===== src/rtl/fht_out_reader.sv =====
// Purpose: unload a finished FHT frame from 4 banks and stream it in natural order.
// Latency: first sample RD_LAT+2 clocks after iSTART, then one sample per clock.
// Backpressure: iREADY low holds oDATA/oVALID; reads stop at RD_LAT+2 outstanding rows.

// Small synchronous FIFO with async active-low reset, used as the row buffer.
module fht_out_reader_fifo #(
    parameter int W     = 64,
    parameter int DEPTH = 4
) (
    input  logic         iCLK,
    input  logic         iRESET,
    input  logic         push,
    input  logic [W-1:0] wdat,
    input  logic         pop,
    output logic         nonempty,
    output logic [W-1:0] rdat
);
    localparam int AW = (DEPTH > 2) ? $clog2(DEPTH) : 1;
    localparam int CW = $clog2(DEPTH + 1);

    logic [W-1:0]  mem [DEPTH];
    logic [AW-1:0] wr_ptr;
    logic [AW-1:0] rd_ptr;
    logic [CW-1:0] count;

    function automatic logic [AW-1:0] ptr_inc(input logic [AW-1:0] p);
        return (p == AW'(DEPTH - 1)) ? '0 : p + 1'b1;
    endfunction

    // Storage: no reset needed, readers are gated by nonempty.
    always_ff @(posedge iCLK) begin
        if (push) mem[wr_ptr] <= wdat;
    end

    // Pointers and occupancy; simultaneous push and pop keep the count.
    always_ff @(posedge iCLK or negedge iRESET) begin
        if (!iRESET) begin
            wr_ptr <= '0;
            rd_ptr <= '0;
            count  <= '0;
        end else begin
            if (push) wr_ptr <= ptr_inc(wr_ptr);
            if (pop)  rd_ptr <= ptr_inc(rd_ptr);
            case ({push, pop})
                2'b10:   count <= count + 1'b1;
                2'b01:   count <= count - 1'b1;
                default: count <= count;
            endcase
        end
    end

    assign nonempty = (count != '0);
    assign rdat     = mem[rd_ptr];
endmodule

// Frame unload controller: read issue, latency tracking, row FIFO and serializer.
module fht_out_reader #(
    parameter int A_BIT  = 8,
    parameter int D_BIT  = 16,
    parameter int RD_LAT = 2
) (
    input  logic             iCLK,
    input  logic             iRESET,
    input  logic             iSTART,
    input  logic             iBANK_SEL,
    output logic             oBANK_SEL,
    output logic             oRD_EN,
    output logic [A_BIT-1:0] oADDR_RD,
    input  logic [D_BIT-1:0] iDATA_0,
    input  logic [D_BIT-1:0] iDATA_1,
    input  logic [D_BIT-1:0] iDATA_2,
    input  logic [D_BIT-1:0] iDATA_3,
    output logic [D_BIT-1:0] oDATA,
    output logic             oVALID,
    input  logic             iREADY,
    output logic             oLAST,
    output logic             oBUSY,
    output logic             oDONE
);
    localparam int BANK  = 1 << A_BIT;
    localparam int DEPTH = RD_LAT + 2;

    typedef enum logic [1:0] {
        S_IDLE,
        S_RUN,
        S_FLUSH
    } state_t;

    state_t                  state;
    state_t                  state_nxt;
    logic [A_BIT-1:0]        rd_addr;
    logic [A_BIT:0]          row_cnt;
    logic [1:0]              ptr;
    logic [2:0]              outst;
    logic [RD_LAT-1:0]       vld_sr;
    logic                    bank_sel;
    logic                    done;
    logic                    issue;
    logic                    start_acc;
    logic                    fifo_vld;
    logic [3:0][D_BIT-1:0]   head;
    logic                    hs;
    logic                    pop;
    logic                    last;
    logic                    last_hs;

    // Serializer handshake terms; a row leaves the FIFO with its fourth word.
    assign hs      = fifo_vld & iREADY;
    assign pop     = hs & (ptr == 2'd3);
    assign last    = fifo_vld & (ptr == 2'd3) & (row_cnt == (A_BIT + 1)'(BANK - 1));
    assign last_hs = last & iREADY;

    // Next state and read-issue decision; issue is throttled by outstanding rows.
    always_comb begin
        state_nxt = state;
        issue     = 1'b0;
        start_acc = 1'b0;
        case (state)
            S_IDLE: begin
                if (iSTART) begin
                    start_acc = 1'b1;
                    state_nxt = S_RUN;
                end
            end
            S_RUN: begin
                issue = (outst < 3'(DEPTH));
                if (issue && (rd_addr == A_BIT'(BANK - 1))) state_nxt = S_FLUSH;
            end
            S_FLUSH: begin
                if (last_hs) state_nxt = S_IDLE;
            end
            default: state_nxt = S_IDLE;
        endcase
    end

    // State register.
    always_ff @(posedge iCLK or negedge iRESET) begin
        if (!iRESET) state <= S_IDLE;
        else         state <= state_nxt;
    end

    // Read address, bank set latch, counters and done pulse.
    always_ff @(posedge iCLK or negedge iRESET) begin
        if (!iRESET) begin
            rd_addr  <= '0;
            bank_sel <= 1'b0;
            row_cnt  <= '0;
            ptr      <= '0;
            outst    <= '0;
            done     <= 1'b0;
        end else begin
            done <= last_hs;
            if (start_acc) begin
                rd_addr  <= '0;
                bank_sel <= iBANK_SEL;
                row_cnt  <= '0;
                ptr      <= '0;
            end else begin
                // Hold on the final address so exactly BANK reads are issued.
                if (issue && (rd_addr != A_BIT'(BANK - 1))) rd_addr <= rd_addr + 1'b1;
                if (hs)  ptr     <= ptr + 1'b1;
                if (pop) row_cnt <= row_cnt + 1'b1;
            end
            case ({issue, pop})
                2'b10:   outst <= outst + 1'b1;
                2'b01:   outst <= outst - 1'b1;
                default: outst <= outst;
            endcase
        end
    end

    // In-flight read flags, aligned so the tail marks valid bank data.
    always_ff @(posedge iCLK or negedge iRESET) begin
        if (!iRESET) begin
            vld_sr <= '0;
        end else begin
            vld_sr[0] <= issue;
            for (int i = 1; i < RD_LAT; i++) vld_sr[i] <= vld_sr[i-1];
        end
    end

    fht_out_reader_fifo #(
        .W     (4 * D_BIT),
        .DEPTH (DEPTH)
    ) u_fifo (
        .iCLK     (iCLK),
        .iRESET   (iRESET),
        .push     (vld_sr[RD_LAT-1]),
        .wdat     ({iDATA_3, iDATA_2, iDATA_1, iDATA_0}),
        .pop      (pop),
        .nonempty (fifo_vld),
        .rdat     (head)
    );

    assign oBANK_SEL = bank_sel;
    assign oRD_EN    = issue;
    assign oADDR_RD  = rd_addr;
    assign oVALID    = fifo_vld;
    assign oDATA     = fifo_vld ? head[ptr] : '0;
    assign oLAST     = last;
    assign oBUSY     = (state != S_IDLE);
    assign oDONE     = done;
endmodule

===== config.mk =====
export PLATFORM = ihp-sg13g2
export DESIGN_NAME = fht_out_reader
export DESIGN_NICKNAME = d
export VERILOG_FILES = /design/src/rtl/fht_out_reader.sv
export SDC_FILE = /design/constraint.sdc
export NUM_CORES = 1
export LEC_CHECK = 0
export ABC_AREA = 1
export BUFFER_PORTS_ARGS = -buffer_cell sg13g2_buf_2
export CAP_MARGIN = 20
export CORE_MARGIN = 25
export CORE_UTILIZATION = 25
export DETAILED_ROUTE_END_ITERATION = 10
export PLACE_DENSITY_LB_ADDON = 0.08
export SLEW_MARGIN = 20
export SYNTH_ARGS = -nofsm -noshare
export SYNTH_HDL_FRONTEND = slang
export SYNTH_SLANG_ARGS = --single-unit

===== constraint.sdc =====
create_clock -name iCLK -period 1.4 [get_ports iCLK]
set_input_delay 0.14 -clock iCLK [delete_from_list [all_inputs] [get_ports iCLK]]
set_output_delay 0.14 -clock iCLK [all_outputs]
set_load 0.02 [all_outputs]

# After elaboration in Yosys (flattened, before gate mapping)
# Memory sizes are Yosys's and may differ from the RTL's.
# Index checks and enable logic that the tools add are counted.
totals:
  register_bits: 35
  ram_bits: 256
  in_bits: 69
  out_inout_bits: 30
  n_memories: 1
memory_table:
  columns: ["memory", "words", "width", "read_ports", "rd_ports_with_merged_regs", "wr", "line", "rtl"]
  rows:
  - ["u_fifo.mem", 4, 64, 1, 0, 1, "21", "logic [W-1:0] mem [DEPTH];"]
classes:
  add_sub_neg: 9
  n_lt_le_gt_ge: 2
  eq_ne: 15
  mux: 22
  n_bitwise: 5
  reduce_logical: 11
ops:
  columns: ["cell", "n"]
  rows:
  - ["binary-select mux 16 bit (select 2 bit)", 1]
  - ["2-to-1 mux 16 bit", 2]
  - ["2-to-1 mux 9 bit", 2]
  - ["2-to-1 mux 8 bit", 2]
  - ["2-to-1 mux 2 bit", 7]
  - ["== test 2 bit (second input constant)", 6]
  - ["case mux 3 bit (2 select lines)", 2]
  - ["nonzero test 2 bit", 6]
  - ["adder 9 x 1 -> 9 bit (second input constant)", 1]
  - ["== test 9 x 8 -> 1 bit (second input constant)", 1]
  - ["adder 8 x 1 -> 8 bit (second input constant)", 1]
  - ["== test 8 bit (second input constant)", 1]
  - ["inequality test 8 bit (second input constant)", 1]
  - ["adder 2 x 1 -> 2 bit (second input constant)", 3]
  - ["adder 3 x 1 -> 3 bit (second input constant)", 2]
  - ["== test 2 x 1 -> 1 bit (second input constant)", 3]
  - ["inequality test 2 bit (second input constant)", 3]
  - ["case mux 2 bit (3 select lines)", 1]
  - ["subtractor 3 x 1 -> 3 bit (second input constant)", 2]
  - ["bitwise AND 1 bit", 5]
  - ["2-to-1 mux 1 bit", 5]
  - ["less-than comparator 2 x 3 -> 1 bit (second input constant)", 1]
  - ["less-than comparator 3 bit (second input constant)", 1]
  - ["AND reduction 3 bit", 1]
  - ["other kinds (3)", 4]

# Logic depth before layout (Yosys ltp)
logic_depth:
  ltp_word: 6
  depth_mapped: 10
  mapped_depth_nobuf: 10

# Cells and area by module
# A second synthesis with hierarchy kept.
hier_totals:
  cells_unflattened: 1547
  area_unflattened_um2: 26086.8
by_module_without_submodules:
  columns: ["module", "n_inst", "cells_per_inst", "area_each_um2"]
  rows:
  - ["fht_out_reader_fifo", 1, 1298, 22782.8]
  - ["fht_out_reader", 1, 249, 3304.0]

# Worst setup path after synthesis
# Ideal clock, no wire load.
synth_path:
  path_type: "flip-flop to output port"
  startpoint: "register u_fifo.rd_ptr[1]"
  endpoint: "output port oDATA[9]"
  arrival_ns: 0.951
  path_slack_ns: 0.309
  path_stages_with_launch: 10
  path_buffers: 4
  path_cell_list: "dfrbpq_1 -> buf_4 -> inv_1 -> buf_8 -> buf_4 -> buf_2 -> nand3_1 -> a21oi_1 -> a21oi_1 -> a21oi_1"
synth_between:
  elab_chain_len: 4
synth_lines:
  columns: ["item", "line", "rtl"]
  rows:
  - ["start: declaration", "23", "logic [AW-1:0] rd_ptr;"]
  - ["start signal: assignment", "43", "if (pop) rd_ptr <= ptr_inc(rd_ptr);"]
  - ["memory read (4 x 64 bit)", null, null]
  - ["binary-select mux 16 bit (select 2 bit)", "199", "assign oDATA = fifo_vld ? head[ptr] : '0;"]
  - ["2-to-1 mux 16 bit (not written as such)", "199", null]
  - ["2-to-1 mux 16 bit", "199", null]
  - ["end: declaration", "73", "output logic [D_BIT-1:0] oDATA,"]
# No other way between the ends. The select of a mux whose other input is x is not followed.

# Worst setup path in the final report
layout_path:
  startpoint: "register u_fifo.rd_ptr[0]"
  endpoint: "output port oDATA[7]"
# Same word-level chain as after synthesis.

==> flow_metrics.tcl <==
set metrics [dict create \
    cts_tree "done" \
    finalPower_mw 41.14 \
    worst_slew_pin_slew_ns 0.2818 \
    final_core_util_pct 33.48 \
    ys_types 27 \
    htree_levels 3 \
    ys_seq_area_share_pct 56.53 \
    fmax_mhz 656.2 \
    fp-row-count 83 \
    hpwl_mm 47.44 \
    relSlewSlack_pct 88.76 \
    drive_gt1_share_pct 17.64 \
    clock_sinks 291 \
    num_vias 11632 \
    drv_slew 0 \
    ios 99 \
    drtIter0Drc 387 \
    yosysTopAreaCell "dfrbpq_1" \
    coreArea_um2 99390 \
    crit_required_ns 1.26 \
    fin_crit_sh_pct 108.8 \
    cts_root_buf "buf_16" \
    drc 0 \
    io_buffers 98 \
    outcome "complete, but fails checks" \
    path_buf_inv 6 \
    ys_warn_count 1 \
    die_height_um 367.6 \
    p_per_area_nw_per_um2 1236 \
    dp_slack_ns -0.4751 \
    avgSynthCellArea_um2 15.48 \
    critPathMaxStageDelay_ns 0.20 \
    nWellTaps 0 \
    die_area_um2 135100 \
    clock_skew_ns 0.004265 \
    metal4WireLength_um 161 \
    gp_congestion 0.4994 \
    syn2layout_area_growth_pct 31.96 \
    hold_path_class "in -> async" \
    critical_path_class "reg -> out" \
    grt_start_max_net_pins 9 \
    post_drt_wl_per_cell_um 28.37 \
    crit_arrival_ns 1.38 \
    synth_commonest_cells "o21ai_1, dfrbpq_1, nand2_1, inv_1, a21oi_1" \
    critPathTopFamily "buffers and inverters" \
    synthesis.instances 1629 \
    wl_metal3_mm 29.87 \
    antenna_found_initial 0 \
    cts_buffer_depth 3 \
    crit_path_max_fanout 8 \
    grt_remaining_overflow 0 \
    wl_metal2_mm 31.09 \
    routed_via_density 5.400 \
    synth.top_cell.area_share_pct 56.53 \
    nNetsFinal 2221 \
    wirelength_mm 61.12 \
    drtAntennaViolNets 0 \
    final_hold_viol_count 0 \
    maxCapViolCount 0 \
    path_cells "inv_4 > buf_16 > buf_16 > buf_4 > a21oi_1 > o21ai_1 > a21oi_2 > nor3_2 > a21oi_2 > buf_8 > buf_8" \
    numCtsBuffers 46 \
    grt_pass1_wl_mm 90.89 \
    min_period_ns 1.524 \
    start_kind "flop" \
    die_w_um 367.6 \
    vdd_drop_max_uv 14420 \
    synth.most_common_cell "o21ai_1" \
    p_leak_nw 4324 \
    cp_slowest_cell "dfrbpq_2" \
    grt_pass1_vias 12487 \
    drv_fanout 0 \
    clock_latency_ns 0.28 \
    critPathCaptureType "primary output" \
    antenna_cells 0 \
    rsz0062_at_grt "yes" \
    drt_pass1_iterations 4 \
    ys_ff_latch 291 \
    track_usage_pct 5.874 \
    synthTopCellsByArea "dfrbpq_1, o21ai_1, nand2_1, a21oi_1, nand2b_1" \
    start_util_pct 25.37 \
    synth_area_um2 25220 \
    fin_ws_ns -0.1239 \
    path_clk_slew_ns 0.03 \
    synthFlopType "dfrbpq_1" \
    violations "setup timing" \
    finalSetupViolCount 16 \
]
-- cells in the final DEF (no fill, tap or decap), drive strengths merged --
cell           n
dlygate4sd3    1
o21ai        333
tiehi        256
nor2          49
dfrbpq       291
a21o           7
nor4           1
nor2b          9
nand2b       126
xor2           4
nor3          19
mux2           1
inv          157
and2           2
nand3         78
xnor2          3
a21oi        148
nand4          1
buf          381
nand2        287
-- worst reg2reg max path: stages, from the launching register on --
cell and delay [ns]:
dfrbpq_1 0.25, nand3_1 0.09, buf_4 0.15, buf_1 0.22, buf_1 0.23, nand2_1 0.09
o21ai_1 0.05
-- state kept, by name (all words and copies together), names as in the netlist --
register and count:
u_fifo.mem 256, oBANK_SEL 1, ptr 2, oADDR_RD 8, state 2, u_fifo.count 3, vld_sr 2, u_fifo.rd_ptr 2
outst 3, row_cnt 9, oDONE 1, u_fifo.wr_ptr 2
-- area by class of cell --
type	count	area, um2
repair buffers	332	4293
inverters	157	878.2
clock buffers	50	2268
tie cells	256	1858
multi-input cells	1068	9723
fillers	6573	66110
flip-flops and latches	291	14260
-- layer usage --
layer / GRT usage, % / part of all wire [%] / vias up
Metal5: 0 / 0 / -
Metal4: 0 / 0.26 / 0
Metal3: 10.62 / 49 / 37
Metal2: 13.07 / 51 / 5241
Metal1: - / - / 6354
-- power breakdown --
group | total [mW] | switching (mW) | internal (mW)
Sequential | 18.1 | 1.32 | 16.8
Clock | 7.89 | 2.69 | 5.19
Combinational | 15.2 | 8.00 | 7.16
Total | 41.1 | 12.0 | 29.1
-- final timing paths --
path	from	to	slack [ns]	depth (start not counted)
setup / recovery	u_fifo.rd_ptr[0]$_DFFE_PN0P_	oDATA[7]	-0.12	11
hold / removal	iRESET	oADDR_RD[3]$_DFFE_PN0P_	0.11	1
setup reg to reg	vld_sr[1]$_DFF_PN0_	u_fifo.mem[3][49]$_DFFE_PP_	0.18	6
hold reg to reg	vld_sr[0]$_DFF_PN0_	vld_sr[1]$_DFF_PN0_	0.19	0
max in group asynchronous	iRESET	row_cnt[1]$_DFFE_PN0P_	0.94	2
min in group iCLK	iDATA_2[2]	u_fifo.mem[3][34]$_DFFE_PP_	0.11	3
-- cells by family after synthesis --
| kind of cell | count (synthesis) | share of synthesized area, % |
|---|---|---|
| other | 1 | 0.02878 |
| buffers and inverters | 269 | 7.000 |
| AND/OR/NAND/NOR | 572 | 18.32 |
| flip-flops | 291 | 56.53 |
| AO/OA/AOI/OAI | 488 | 17.65 |
| XOR/XNOR | 7 | 0.4029 |
| multiplexers | 1 | 0.07194 |
-- per-stage QoR --
step	instance area, um2	hold slack, ns	std cells	TNS (ns)
global route	33280	0.05406	2154	-3.962
global placement	29520	0.1900	2105	-0.4202
finish	33280	0.1062	2154	-1.573
detailed placement	29530	0.1876	2107	-2.863
CTS	33070	0.05022	2152	-2.997
floorplan	27070	0.1836	1884	0
-- repair_timing --
action / in CTS / in global routing
gates resized for setup: 180 / 28
endpoints found under the hold margin: 1 / 0
hold buffers: 1 / 0
pin swaps: 74 / 56
endpoints found under the setup margin: 17 / 17
setup buffers: 3 / 4
Note: power is estimated with default switching activity, not from simulation.
